### src/rtl/cpu_bus_pkg.sv
// Shared types for the CPU register bus sequencer.
// State encoding, request record and bus width.
package cpu_bus_pkg;

    localparam int BUS_W     = 8;
    localparam int MAX_IDX_W = 4;

    typedef enum logic [2:0] {
        IDLE,
        DRIVE,
        LATCH,
        RELEASE,
        ERR
    } state_t;

    typedef struct packed {
        logic [MAX_IDX_W-1:0] src;
        logic [MAX_IDX_W-1:0] dst;
    } req_t;

    // A transfer needs two distinct, in-range registers.
    function automatic logic req_ok(input req_t r, input int n);
        return (r.src != r.dst) && (int'(r.src) < n) && (int'(r.dst) < n);
    endfunction

endpackage

### src/rtl/req_fifo_2.sv
// Two-entry request FIFO with asynchronous clear.
// Push is ignored when full, pop is ignored when empty.
module req_fifo_2
    import cpu_bus_pkg::*;
(
    input  logic clk,
    input  logic rst,
    input  logic push,
    input  logic pop,
    input  req_t din,
    output req_t dout,
    output logic full,
    output logic empty
);

    req_t       mem [2];
    logic       wp;
    logic       rp;
    logic [1:0] cnt;
    logic       do_push;
    logic       do_pop;

    assign full    = (cnt == 2'd2);
    assign empty   = (cnt == 2'd0);
    assign do_push = push && !full;
    assign do_pop  = pop && !empty;
    assign dout    = mem[rp];

    // Storage, pointers and occupancy; push and pop may share an edge.
    always_ff @(posedge clk or posedge rst) begin
        if (rst) begin
            mem[0] <= '0;
            mem[1] <= '0;
            wp     <= 1'b0;
            rp     <= 1'b0;
            cnt    <= 2'd0;
        end else begin
            if (do_push) begin
                mem[wp] <= din;
                wp      <= ~wp;
            end
            if (do_pop) begin
                rp <= ~rp;
            end
            cnt <= cnt + {1'b0, do_push} - {1'b0, do_pop};
        end
    end

endmodule

### src/rtl/reg_bus_sequencer.sv
// Sequences register-to-register moves on the shared CPU bus.
// Each move is DRIVE, LATCH, RELEASE; bad requests take one ERR cycle.
module reg_bus_sequencer
    import cpu_bus_pkg::*;
#(
    parameter int NUM_REGS = 4,
    parameter int IDX_W    = 2
) (
    input  logic                clk,
    input  logic                rst,
    input  logic                req_valid,
    output logic                req_ready,
    input  logic [IDX_W-1:0]    req_src,
    input  logic [IDX_W-1:0]    req_dst,
    output logic [NUM_REGS-1:0] reg_enable,
    output logic [NUM_REGS-1:0] reg_set,
    output logic                busy,
    output logic                done,
    output logic                err
);

    state_t state;
    state_t state_d;
    req_t   cur_q;
    req_t   in_req;
    req_t   head;
    logic   full;
    logic   empty;
    logic   pop;

    assign in_req.src = MAX_IDX_W'(req_src);
    assign in_req.dst = MAX_IDX_W'(req_dst);

    assign req_ready = !full;
    assign busy      = (state != IDLE) || !empty;

    req_fifo_2 u_fifo (
        .clk   (clk),
        .rst   (rst),
        .push  (req_valid),
        .pop   (pop),
        .din   (in_req),
        .dout  (head),
        .full  (full),
        .empty (empty)
    );

    function automatic logic [NUM_REGS-1:0] onehot(
        input logic [MAX_IDX_W-1:0] i
    );
        logic [NUM_REGS-1:0] v;
        for (int k = 0; k < NUM_REGS; k++) begin
            v[k] = (int'(i) == k);
        end
        return v;
    endfunction

    // State register.
    always_ff @(posedge clk or posedge rst) begin
        if (rst) begin
            state <= IDLE;
        end else begin
            state <= state_d;
        end
    end

    // Latch the popped request so the decode sees only flops.
    always_ff @(posedge clk or posedge rst) begin
        if (rst) begin
            cur_q <= '0;
        end else if (pop) begin
            cur_q <= head;
        end
    end

    // Next state and pop; RELEASE and ERR chain straight into the next move.
    always_comb begin
        state_d = state;
        pop     = 1'b0;
        unique case (state)
            DRIVE:   state_d = LATCH;
            LATCH:   state_d = RELEASE;
            default: begin
                if (!empty) begin
                    pop     = 1'b1;
                    state_d = req_ok(head, NUM_REGS) ? DRIVE : ERR;
                end else begin
                    state_d = IDLE;
                end
            end
        endcase
    end

    // Bus line decode from state and latched indices only.
    always_comb begin
        reg_enable = '0;
        reg_set    = '0;
        done       = 1'b0;
        err        = 1'b0;
        unique case (state)
            DRIVE: begin
                reg_enable = onehot(cur_q.src);
            end
            LATCH: begin
                reg_enable = onehot(cur_q.src);
                reg_set    = onehot(cur_q.dst);
            end
            RELEASE: begin
                reg_enable = onehot(cur_q.src);
                done       = 1'b1;
            end
            ERR: begin
                done = 1'b1;
                err  = 1'b1;
            end
            default: ;
        endcase
    end

endmodule

### config.mk
export PLATFORM = asap7
export DESIGN_NAME = reg_bus_sequencer
export DESIGN_NICKNAME = d
export VERILOG_FILES = /design/src/rtl/cpu_bus_pkg.sv /design/src/rtl/req_fifo_2.sv /design/src/rtl/reg_bus_sequencer.sv
export SDC_FILE = /design/constraint.sdc
export NUM_CORES = 1
export LEC_CHECK = 0
export ABC_AREA = 1
export BUFFER_PORTS_ARGS = -buffer_cell BUFx2_ASAP7_75t_R
export CAP_MARGIN = 30
export CORE_MARGIN = 1.2
export CORE_UTILIZATION = 40
export CORNER = WC
export CTS_CLUSTER_DIAMETER = 50
export DETAILED_ROUTE_END_ITERATION = 8
export GPL_TIMING_DRIVEN = 0
export HOLD_SLACK_MARGIN = 2.0
export SLEW_MARGIN = 10
export SYNTH_ARGS = -nofsm -noshare
export SYNTH_HDL_FRONTEND = slang
export SYNTH_HIERARCHICAL = 1
export SYNTH_MINIMUM_KEEP_SIZE = 0
export SYNTH_SLANG_ARGS = --single-unit
export TNS_END_PERCENT = 30
### constraint.sdc
# times in ps, capacitances in fF
create_clock -name clk -period 650 [get_ports clk]
set_input_delay 97.5 -clock clk [delete_from_list [all_inputs] [get_ports clk]]
set_output_delay 97.5 -clock clk [all_outputs]
set_load 0.5 [all_outputs]
* After elaboration in Yosys (flattened, before gate mapping)
Index checks and enable logic that the tools add are counted.
** Operators by class
- Add/sub/neg operators :: 2
- Multipliers :: 0
- Div/mod/pow operators :: 0
- Order comparisons :: 5
- Eq/ne operators :: 12
- Shift-type cells :: 0
- Multiplexer cells :: 15
- Bitwise logic cells :: 4
- Reductions and logical operators :: 15
** Operators by type and width (number)
- 8-bit two-way mux :: 4
- 16-bit bitwise mux :: 1
- 4-bit by 3-bit == test with 1-bit output, second input constant :: 4
- 8-bit demux with 1-bit select :: 1
- 4-bit by 2-bit == test with 1-bit output, second input constant :: 2
- 4-bit logical NOT :: 2
- 4-bit by 3-bit < comparator with 1-bit output, second input constant :: 2
- 4-bit two-way mux :: 2
- 3-bit by 2-bit == test with 1-bit output, second input constant :: 2
- 3-bit two-way mux :: 2
- 3-bit one-hot mux with 2 select lines :: 1
- 1-bit logical AND :: 5
- 2-bit greater-or-equal comparator, second input constant :: 2
- 1-bit two-way mux :: 4
- 4-bit inequality test :: 1
- 1-bit NOT with 2-bit output :: 2
- 2-bit OR reduction :: 2
- 3-bit by 1-bit == test with 1-bit output, second input constant :: 1
- 3-bit == test, second input constant :: 1
- 3-bit nonzero test :: 1
- 3-bit OR reduction :: 1
- 2-bit by 1-bit adder with 2-bit output :: 1
- 2-bit == test, second input constant :: 1
- 1-bit logical NOT :: 2
- other kinds (5) :: 6
** Storage, ports and cells
- Bits in registers :: 31
- Latch bits :: 0
- RAM bits :: 0
- ROM bits :: 0
- Input bits :: 7
- Logic and storage cells :: 63
- Memories kept :: 0

* Depth between registers and ports, before layout
Gate-level depths: netlist of the first run.
- Word-level depth :: 10
- Depth in mapped cells :: 9

* Hierarchy
Netlist of the first run, hierarchy kept.
** Modules (own cells, without submodules)
- req_fifo_2 :: instances 1, cells each 111, area an instance 15.484 um2, sequential area each 7.582 um2
- reg_bus_sequencer :: instances 1, cells each 84, area an instance 10.250 um2, sequential area each 4.170 um2

* Worst setup path after synthesis of the first run
Ideal clock, no wire load.
- Path kind :: flip-flop to flip-flop
- From :: reg state[1]
- To :: reg u_fifo.cnt[1]
- Arrival time :: 402.6 ps
- Data required time :: 615.7 ps
- Slack :: 213.1 ps
- Cell stages (with the launch flop) :: 10
- Cell sequence :: DFFASRHQNx1 NOR2x2 INVx1 AOI21x1 BUFx3 INVx1 AOI21x1 NAND2x1 AOI21x1 XOR2x2
** Between the ends
- Longest elaborated chain between the ends :: 5
- Elaborated cells on any way between the ends :: 6
- Classes of those cells :: 1 x add/sub; 2 x eq/ne; 1 x mux; 2 x reduce/logical
** Ends and longest elaborated chain
- start: declaration :: RTL line reg_bus_sequencer.sv:22 : state_t state;
- start signal: assignment :: RTL line reg_bus_sequencer.sv:63 : state <= state_d;
- 3-bit by 2-bit == test with 1-bit output or 3-bit by 1-bit == test with 1-bit output (tied branches) :: RTL line reg_bus_sequencer.sv:80 : unique case (state)
- 2-bit OR reduction (no source line) *
- 1-bit two-way mux * :: RTL line reg_bus_sequencer.sv:80
- named net pop :: RTL line reg_bus_sequencer.sv:29 : logic pop;
- 1-bit logical AND * :: RTL line req_fifo_2.sv:26 : assign do_pop = pop && !empty;
- 2-bit by 1-bit subtractor with 2-bit output * :: RTL line req_fifo_2.sv:45 : cnt <= cnt + {1'b0, do_push} - {1'b0, do_pop};
- end signal: assignment :: RTL line req_fifo_2.sv:45
- end: declaration :: RTL line req_fifo_2.sv:19 : logic [1:0] cnt;
Mark *: on every way through the listed nets, which the timed path passes. The rest lies on a longest branch.
A chain may end at the register's enable or synchronous reset.

* Final worst setup path of the first run
- From :: reg u_fifo.cnt[0]
- To :: out busy
** Between the ends
- Longest elaborated chain between the ends :: 3
** Ends and longest elaborated chain
- 2-bit logical NOT :: RTL line req_fifo_2.sv:24 : assign empty = (cnt == 2'd0);
- named net empty :: RTL line reg_bus_sequencer.sv:28 : logic empty;
- 1-bit logical NOT :: RTL line reg_bus_sequencer.sv:35 : assign busy = (state != IDLE) || !empty;
- 1-bit logical OR :: RTL line reg_bus_sequencer.sv:35
- end: declaration :: RTL line reg_bus_sequencer.sv:17 : output logic busy,
The timed path passes the listed nets, and every way through them passes these cells.

==> summary.md, run 1 <==
| Metric | Value |
|---|---|
| Worst-path fanout max | 6 |
| CP Class | reg2out |
| Worst EP arrival | 377 ps |
| Root Driver | BUFx2 |
| Vias per Instance | 4.99 |
| Drc violations | 0 |
| IO Pins | 19 |
| Crit path capture type | output port |
| Sequential share of the synthesized area | 45.7% |
| Die width | 10.4 um |
| Share of post-route cells with drive strength above 1 | 22.4% |
| Number of global-route vias before repair | 1,488 |
| PD cells | 8630 nW/um2 |
| Final number of setup-violating endpoints | 0 |
| Worst-Skew Late Latency | 75 ps |
| Placed Area | 30.3 um2 |
| Grt total ovfl | 0 |
| Vias after detailed routing | 1,581 |
| P_leak | 0.271 uW |
| Port bufs | 18 |
| Post_cts resized | 0 |
| # rows | 29 |
| Area growth syn-to-layout | 21.9% |
| Core area | 62.2 um2 |
| Tmin final | 474 ps |
| Final count of pins violating max slew | 0 |
| Mean routed wirelength per cell | 1.21 um |
| Worst EP required | 553 ps |
| Largest net degree at the start of global routing | 21 |
| Peak supply drop | 1740 uV |
| Most common cell after layout, fill and taps aside | NAND2x1 |
| Netlist cell types | 23 |
| Iter 0 DRT Violations | 66 |
| Fmax | 2110 MHz |
| Unrepaired setup endpoints after global routing | false |
| Fill cells | 352 |
| CTS clk-pin slew, worst paths | 46 ps |
| Die area | 109 um2 |
| GRT Total Usage | 4.75% |
| Total of max-cap violations | 0 |
| Pre-antenna DRT Iters | 4 |
| CTS Buf Count | 5 |
| Routability Congestion | 0.532 |
| Nets | 265 |
| Fin Setup TNS | 0 ps |
| Syn avg cell area | 0.132 um2 |
| Remaining antenna violation count | 0 |
| Initial cell density of the core | 41.4% |
| Chip height | 10.4 um |
| # clock sinks | 31 |
| Most frequent cells in the layout | NAND2x1 (35), DFFASRHQNx1 (31), TIEHIx1 (31), INVx1 (30), BUFx2 (26) |
| Design Area, Final | 31.4 um2 |
| Clock Path Buffers | 2 |
| FF+latch count, synth | 31 |
| H-tree lvl count | 2 |
| HP Class | in2async |
| Mapped Cells | 195 |
| CP startpoint | u_fifo/cnt[0]$_DFF_PP0_ |
| Global-route wire length before repair | 657 um |
| Rel. slew slack | 52.8% |
| Inserted Diodes | 0 |
| Slew of the pin with the lowest slew margin | 151 ps |
| Final hold vios | 0 |
| Post-CTS setup buffer count | 0 |
| DP Wirelength | 303 um |
| Fin crit share | 73.0% |
| Reg-to-reg startpoint | state[0]$_DFF_PP0_ |
| Hold-fix buffer count after cts | 0 |
| Setup crit start kind | register |
| DRT Wirelength | 382 um |
| CTS tree | done |
| Clock Skew | 6.69 ps |
| Post-Syn Area | 25.7 um2 |
| Outcome | finished, final reports clean |
| Yosys warns | 33 |
## logic make-up (layout without fill, tap and decap cells)
kind of cell | after synthesis | in the layout | share of synthesized area [%]
and+or+nand+nor | 78 | 78 | 27.1
buffers and inverters | 40 | 68 | 8.50
AOI/OAI and AO/OA | 38 | 38 | 15.1
DFF | 31 | 31 | 45.7
xor gates and xnor gates | 5 | 5 | 3.12
other | 3 | 39 | 0.510
## final cells by class
class                   count  area (um2)  area share [%]
flip-flops and latches     31        11.8            37.5
multi-input cells         121        11.7            37.2
tie cells                  39        1.71            5.44
well taps                  58        1.69            5.39
repair buffers             20        1.57            5.02
inverters                  34        1.57            5.02
clock buffers               8       0.787            2.51
plain buffers               6       0.612            1.95
## registers in the layout, summed over array words and instances (netlist names)
signal,flops
state,3
u_fifo/mem,16
u_fifo/rp,1
u_fifo/cnt,2
u_fifo/wp,1
cur_q,8
## report_power, final
group	internal, uW	leakage, uW	switching (uW)
Combinational	70.5	0.183	75.6
Sequential	77.5	0.0754	17.2
Clock	15.3	0.0123	14.4
Total	163	0.271	107
## synthesized netlist by cell type (all sizes together)
library cell | number | area [um2]
AND2 | 3 | 0.262
AND3 | 19 | 1.68
AO21 | 17 | 1.49
AOI21 | 6 | 0.700
AOI211 | 1 | 0.175
BUF | 6 | 0.612
DFFASRHQN | 31 | 11.8
INV | 34 | 1.57
NAND2 | 36 | 3.21
NOR2 | 19 | 1.72
OA21 | 8 | 0.816
OAI21 | 6 | 0.700
OR4 | 1 | 0.117
TIEHI | 2 | 0.0875
TIELO | 1 | 0.0437
XOR2 | 5 | 0.802
## per-layer routing
layer / up-vias / GRT usage (%) / wire length [um]
M1: 688 / - / -
M2: 830 / 10.7 / 169
M3: 53 / 9.10 / 186
M4: 10 / 1.88 / 18
M5: 0 / 1.53 / 8
M6: 0 / 0 / 0
M7: - / 0 / 0
## through the flow
| step | util [%] | instances | power (uW) | setup slack (ps) | hold WS [ps] |
|---|---|---|---|---|---|
| final | 50.5 | 317 | 271 | 176 | 25.9 |
| after global routing | 50.5 | 317 | 285 | 162 | 19.1 |
| after CTS | 50.0 | 315 | 273 | 174 | 50.5 |
| after detailed placement | 48.8 | 307 | 244 | 193 | 102 |
| after global placement | 48.8 | 307 | 243 | 194 | 102 |
| after floorplan | - | 231 | 226 | 213 | 99.0 |
## worst max-delay path, stage by stage, from the launching register on
cell and delay, ps:
DFFASRHQNx1 128, AND2x2 52, INVx1 20, OR4x2 70, BUFx2 32
## final timing paths
| kind | end | slack [ps] | depth (start not counted) |
|---|---|---|---|
| hold / removal | u_fifo/mem[10]$_DFFE_PP0P_ | 26 | 2 |
| setup reg to reg | u_fifo/cnt[1]$_DFF_PP0_ | 189 | 9 |
| min in group clk | u_fifo/mem[5]$_DFFE_PP0P_ | 53 | 2 |
| hold reg to reg | u_fifo/mem[11]$_DFFE_PP0P_ | 101 | 2 |
| setup / recovery | busy | 176 | 4 |
| max in group asynchronous | u_fifo/mem[11]$_DFFE_PP0P_ | 504 | 4 |
Power figures use the tool's default switching activity.
==> run 2, diff against run 1 <==
==> constraint.sdc (replaced) <==
# times in ps, capacitances in fF
create_clock -name clk -period 450 [get_ports clk]
set_input_delay 67.5 -clock clk [delete_from_list [all_inputs] [get_ports clk]]
set_output_delay 67.5 -clock clk [all_outputs]
set_load 0.5 [all_outputs]
==> summary.md, run 2 (synthesis results as in run 1) <==
| Metric | Value |
|---|---|
| IO Pins | 19 (unchanged) |
| Worst-path fanout max | 6 (unchanged) |
| Regs by FF count | u_fifo/mem (16), cur_q (8), state (3) (unchanged) |
| # rows | 29 (unchanged) |
| Most common cell after layout, fill and taps aside | NAND2x1 (unchanged) |
| Cell Count Post-Placement | 307 (unchanged) |
| Global-route wire length before repair | 662 um (was 657 um) |
| Clock Path Buffers | 2 (unchanged) |
| Top reg by flops | u_fifo/mem (unchanged) |
| CTS tree | done (unchanged) |
| CTS clk-pin slew, worst paths | 46 ps (about the same) |
| Final number of setup-violating endpoints | 0 (unchanged) |
| Rel. slew slack | 52.7% (was 52.8%) |
| Worst-Skew Late Latency | 75 ps (about the same) |
| PD cells | 12,500 nW/um2 (was 8630 nW/um2) |
| R2R setup slack | 25 ps (was 189 ps) |
| Inserted Diodes | 0 (unchanged) |
| Largest net degree at the start of global routing | 21 (unchanged) |
| Drc violations | 0 (unchanged) |
| Root Driver | BUFx2 (unchanged) |
| Worst EP arrival | 362 ps (was 377 ps) |
| Area growth syn-to-layout | 24.2% (was 21.9%) |
| Mean routed wirelength per cell | 1.21 um (about the same) |
| Fin crit share | 95.4% |
| Final hold vios | 0 (unchanged) |
| Remaining antenna violation count | 0 (unchanged) |
| Die width | 10.4 um (unchanged) |
| Core area | 62.2 um2 (unchanged) |
| Slew of the pin with the lowest slew margin | 151 ps (about the same) |
| Pre-antenna DRT Iters | 4 (unchanged) |
| CTS Buf Count | 5 (unchanged) |
| DRT Wirelength | 393 um (was 382 um) |
| Fin Setup TNS | 0 ps (unchanged) |
| Total of max-cap violations | 0 (unchanged) |
| Setup crit start kind | register (unchanged) |
| Port bufs | 18 (unchanged) |
| CP Class | reg2out (unchanged) |
| Outcome | finished, final reports clean (unchanged) |
| Iter 0 DRT Violations | 54 (was 66) |
| Tmin final | 429 ps |
| Grt total ovfl | 0 (unchanged) |
| Clock Skew | 6.50 ps (was 6.69 ps) |
| Share of post-route cells with drive strength above 1 | 24.8% (was 22.4%) |
| Number of global-route vias before repair | 1,497 (was 1,488) |
| P_leak | 0.283 uW (was 0.271 uW) |
| Largest register FFs | 16 (unchanged) |
| Most frequent cells in the layout | NAND2x1 (35), BUFx2 (31), DFFASRHQNx1 (31), TIEHIx1 (31), INVx1 (29) (was NAND2x1 (35), DFFASRHQNx1 (31), TIEHIx1 (31), INVx1 (30), BUFx2 (26)) |
| Peak supply drop | 2510 uV (was 1740 uV) |
| Routability Congestion | 0.532 (unchanged) |
| DP Wirelength | 303 um (unchanged) |
| Chip height | 10.4 um (unchanged) |
| H-tree lvl count | 2 (unchanged) |
| Crit path capture type | output port (unchanged) |
| Worst EP required | 383 ps (was 553 ps) |
| Nets | 272 (was 265) |
| GRT Total Usage | 4.78% (was 4.75%) |
| HP Class | in2async (unchanged) |
| Unrepaired setup endpoints after global routing | false (unchanged) |
| Die area | 109 um2 (unchanged) |
| Initial cell density of the core | 41.4% (unchanged) |
| Finished Layout Cells | 324 (was 317) |
| Fmax | 2330 MHz |
| # clock sinks | 31 (unchanged) |
| Vias per Instance | 5.04 (was 4.99) |
| Vias after detailed routing | 1,634 (was 1,581) |
| Final count of pins violating max slew | 0 (unchanged) |
[run 2: repair_timing]
item	in CTS	in global routing
setup buffers	3	3
hold endpoints to repair	0	3
setup endpoints to repair	1	6
pin swaps	1	0
gates resized for setup	0	2
gates cloned	0	0
hold buffers	0	1
[run 2: where the power goes]
part,leakage [uW],total (uW),switching [uW],internal (uW)
Clock,0.0123,42.9,20.7,22.1
Combinational,0.195,222,115,107
Sequential,0.0754,134,21.7,112
[run 2: worst paths after layout]
check	from	end	cells after the start
hold reg to reg	u_fifo/mem[11]$_DFFE_PP0P_	u_fifo/mem[11]$_DFFE_PP0P_	2
min in group clk	req_src[1]	u_fifo/mem[5]$_DFFE_PP0P_	2
setup / recovery	u_fifo/cnt[1]$_DFF_PP0_	busy	5
max in group asynchronous	rst	u_fifo/mem[11]$_DFFE_PP0P_	5
hold / removal	rst	u_fifo/mem[10]$_DFFE_PP0P_	3
setup reg to reg	state[1]$_DFF_PP0_	u_fifo/cnt[1]$_DFF_PP0_	9
[run 2: final cells by class]
type / count / area, um2
tie: 39 / 1.71
sequential: 31 / 11.8
fill: 351 / 30.2
multi-input combinational: 121 / 11.7
tap: 58 / 1.69
inverter: 34 / 1.59
clock buffer: 8 / 0.787
buffer: 6 / 0.612
timing repair buffer: 27 / 2.17
[run 2: through the flow]
stage	hold slack, ps	total power [uW]	instance area (um2)	utilization, %	setup WS (ps)
2_1_floorplan	75.1	326	27.3	-	13.1
3_3_place_gp	102	351	30.3	48.8	-5.87
3_5_place_dp	102	352	30.3	48.8	-6.96
4_1_cts	20.5	397	31.4	50.5	3.69
5_1_grt	15.6	420	32.0	51.4	3.09
6_report	22.5	399	32.0	51.4	20.7
[run 2: worst max-delay path, stage by stage (launching register included)]
cell and delay, ps:
DFFASRHQNx1 95, BUFx6f 36, AND2x2 34, INVx1 20, OR4x2 70, BUFx2 32
[run 2: per-layer routing]
| metal | GRT usage [%] | wire length (um) |
|---|---|---|
| M5 | 1.53 | 8 |
| M3 | 9.24 | 194 |
| M6 | 0 | 0 |
| M2 | 10.7 | 173 |
| M7 | 0 | 0 |
| M4 | 1.88 | 17 |
==> run 3, diff against run 2 <==
--- a/config.mk
+++ b/config.mk
@@ -6,13 +6,13 @@
 export NUM_CORES = 1
 export LEC_CHECK = 0
 export ABC_AREA = 1
-export BUFFER_PORTS_ARGS = -buffer_cell BUFx2_ASAP7_75t_R
 export CAP_MARGIN = 30
 export CORE_MARGIN = 1.2
 export CORE_UTILIZATION = 40
 export CORNER = WC
 export CTS_CLUSTER_DIAMETER = 50
 export DETAILED_ROUTE_END_ITERATION = 8
+export DONT_BUFFER_PORTS = 1
 export GPL_TIMING_DRIVEN = 0
 export HOLD_SLACK_MARGIN = 2.0
 export SLEW_MARGIN = 10
==> summary.md, run 3 (synthesis results as in run 1) <==
| Metric | Value |
|---|---|
| Top reg by flops | u_fifo/mem (unchanged) |
| Pint | 235 uW (was 241 uW) |
| Initial cell density of the core | 41.4% (unchanged) |
| Clock Skew | 8.84 ps (was 6.50 ps) |
| Routability Congestion | 0.537 (was 0.532) |
| Total of max-cap violations | 0 (unchanged) |
| Tmin final | 430 ps (was 429 ps) |
| Worst EP required | 498 ps (was 383 ps) |
| Sw Share | 40.2% (was 39.5%) |
| HP Class | in2reg (was in2async) |
| Die width | 10.4 um (unchanged) |
| Number of global-route vias before repair | 1,536 (was 1,497) |
| Clock Path Buffers | 2 (unchanged) |
| IO Pins | 19 (unchanged) |
| Final number of setup-violating endpoints | 0 (unchanged) |
| Pre-CTS WS | -8.88 ps (was -6.96 ps) |
| Share of post-route cells with drive strength above 1 | 22.0% (was 24.8%) |
| DP Wirelength | 299 um (was 303 um) |
| M3 WL post-DR | 197 um (was 194 um) |
| Most frequent cells in the layout | NAND2x1 (35), DFFASRHQNx1 (31), TIEHIx1 (31), INVx1 (29), BUFx2 (21) (was NAND2x1 (35), BUFx2 (31), DFFASRHQNx1 (31), TIEHIx1 (31), INVx1 (29)) |
| Iter 0 DRT Violations | 45 (was 54) |
| Root Driver | BUFx2 (unchanged) |
| Remaining antenna violation count | 0 (unchanged) |
| Drc violations | 0 (unchanged) |
| Placed Area | 29.0 um2 (was 30.3 um2) |
| Most common cell after layout, fill and taps aside | NAND2x1 (unchanged) |
| Peak supply drop | 2320 uV (was 2510 uV) |
| Inserted Diodes | 0 (unchanged) |
| Global-route wire length before repair | 694 um (was 662 um) |
| M4 wire len | 30 um (was 17 um) |
| Clock Power Share | 11.4% (was 10.7%) |
| Final count of pins violating max slew | 0 (unchanged) |
| Outcome | finished, final reports clean (unchanged) |
| H-tree lvl count | 2 (unchanged) |
| Cell seen most often among critical-path stages | AOI21x1 |
| GRT Total Usage | 4.93% (was 4.78%) |
| Port bufs | 0 (was 18) |
| Worst-Skew Late Latency | 76 ps (was 75 ps) |
| CTS tree | done (unchanged) |
| Cell Count Post-Placement | 289 (was 307) |
| DRT Wirelength | 408 um (was 393 um) |
| CP delay by family, top | flip-flops (was simple AND/OR/NAND/NOR gates) |
| Area of the multi-input gates | 11.7 um2 (about the same) |
| PD cells | 12,600 nW/um2 (was 12,500 nW/um2) |
| Core area | 62.2 um2 (unchanged) |
| Sw power | 158 uW (was 157 uW) |
| Design Area, Final | 31.1 um2 (was 32.0 um2) |
| # clock sinks | 31 (unchanged) |
| Worst-path fanout max | 11 (was 6) |
| Pre-antenna DRT Iters | 3 (was 4) |
| Crit path capture type | register (was output port) |
| Fin Setup TNS | 0 ps (unchanged) |
| Mean routed wirelength per cell | 1.30 um (was 1.21 um) |
| Final hold vios | 0 (unchanged) |
| P_leak | 0.264 uW (was 0.283 uW) |
| CTS clk-pin slew, worst paths | 45 ps (was 46 ps) |
| Largest net degree at the start of global routing | 21 (unchanged) |
| Crit path buf inv count | 3 (unchanged) |
| Finished Layout Cells | 313 (was 324) |
| Grt total ovfl | 0 (unchanged) |
| M2 WL | 171 um (was 173 um) |
| Nets | 261 (was 272) |
| Largest register FFs | 16 (unchanged) |
| Regs by FF count | u_fifo/mem (16), cur_q (8), state (3) (unchanged) |
| Unrepaired setup endpoints after global routing | false (unchanged) |
| Slowest stage cell, crit path | DFFASRHQNx1 (unchanged) |
| Rel. slew slack | 52.6% (was 52.7%) |
| Die area | 109 um2 (unchanged) |
| Fin crit share | 95.6% (was 95.4%) |
| Area growth syn-to-layout | 21.0% (was 24.2%) |
| CTS Buf Count | 5 (unchanged) |
| Slew of the pin with the lowest slew margin | 152 ps (was 151 ps) |
| Fin Hold WS | 11.1 ps (was 22.5 ps) |
| Crit path largest cell delay | 118 ps (was 95 ps) |
| Worst EP arrival | 479 ps (was 362 ps) |
| CP Class | reg2reg (was reg2out) |
| Setup crit start kind | register (unchanged) |
| Vias per Instance | 5.17 (was 5.04) |
| Fill cells | 358 (was 351) |
| Critical path cell sequence | NOR2x2, INVx1, AOI21x1, BUFx3, INVx2, AOI21x1, NAND2x1, AOI21x1, XOR2x2 (was BUFx6f, AND2x2, INVx1, OR4x2, BUFx2) |
| Sequential Area | 11.8 um2 (unchanged) |
| Fmax | 2320 MHz (was 2330 MHz) |
| Vias after detailed routing | 1,617 (was 1,634) |
| Combinational Power Share | 54.1% (was 55.8%) |
| # rows | 29 (unchanged) |
| Chip height | 10.4 um (unchanged) |
| PnR worst setup slack | 19.7 ps (was 20.7 ps) |
| Sequential Power Share | 34.5% (was 33.5%) |
-- run 3: cell type report --
| class | instances | area share [%] |
|---|---|---|
| inverter | 34 | 5.11 |
| clock inverter | 1 | 0.234 |
| tap | 58 | 5.43 |
| tie | 39 | 5.48 |
| sequential | 31 | 37.8 |
| timing repair buffer | 16 | 4.12 |
| clock buffer | 7 | 2.39 |
| buffer | 6 | 1.97 |
| multi-input combinational | 121 | 37.5 |
-- run 3: routing by layer --
metal | vias to the layer above | track usage [%] | share of wire, %
M7 | - | 0 | 0
M3 | 57 | 9.63 | 48
M6 | 0 | 0 | 0
M2 | 872 | 10.9 | 42
M5 | 0 | 1.30 | 2.2
M1 | 680 | - | -
M4 | 8 | 2.24 | 7.4
-- run 3: path summary, 6_finish.rpt --
path | startpoint | end | slack, ps | cells past startpoint
max | state[0]$_DFF_PP0_ | u_fifo/cnt[1]$_DFF_PP0_ | 20 | 9
min | req_dst[1] | u_fifo/mem[9]$_DFFE_PP0P_ | 11 | 2
max reg2reg | state[0]$_DFF_PP0_ | u_fifo/cnt[1]$_DFF_PP0_ | 20 | 9
min reg2reg | u_fifo/mem[8]$_DFFE_PP0P_ | u_fifo/mem[8]$_DFFE_PP0P_ | 101 | 2
max in group asynchronous | rst | u_fifo/mem[15]$_DFFE_PP0P_ | 366 | 4
min in group asynchronous | rst | state[1]$_DFF_PP0_ | 17 | 2
-- run 3: metrics by stage --
step | utilization, % | total power (uW)
after floorplan | - | 326
after global placement | 46.7 | 344
after detailed placement | 46.7 | 346
after CTS | 48.9 | 393
after global routing | 50.1 | 412
final | 50.1 | 393
-- run 3: power groups by stage --
| stage | combinational, uW | clock (uW) | sequential (uW) |
|---|---|---|---|
| after floorplan | 191 | 0 | 136 |
| after global placement | 205 | 0 | 139 |
| after detailed placement | 207 | 0 | 139 |
| after CTS | 212 | 45.4 | 136 |
| after global routing | 227 | 47.5 | 138 |
| final | 213 | 44.7 | 135 |
-- run 3: timing repair --
action                                 in CTS  in global routing
endpoints found under the hold margin      15                  5
setup buffers                               3                  3
setup endpoints to repair                   1                  5
hold buffers                                5                  3
resized for setup                           0                  2
pin swaps                                   0                  1
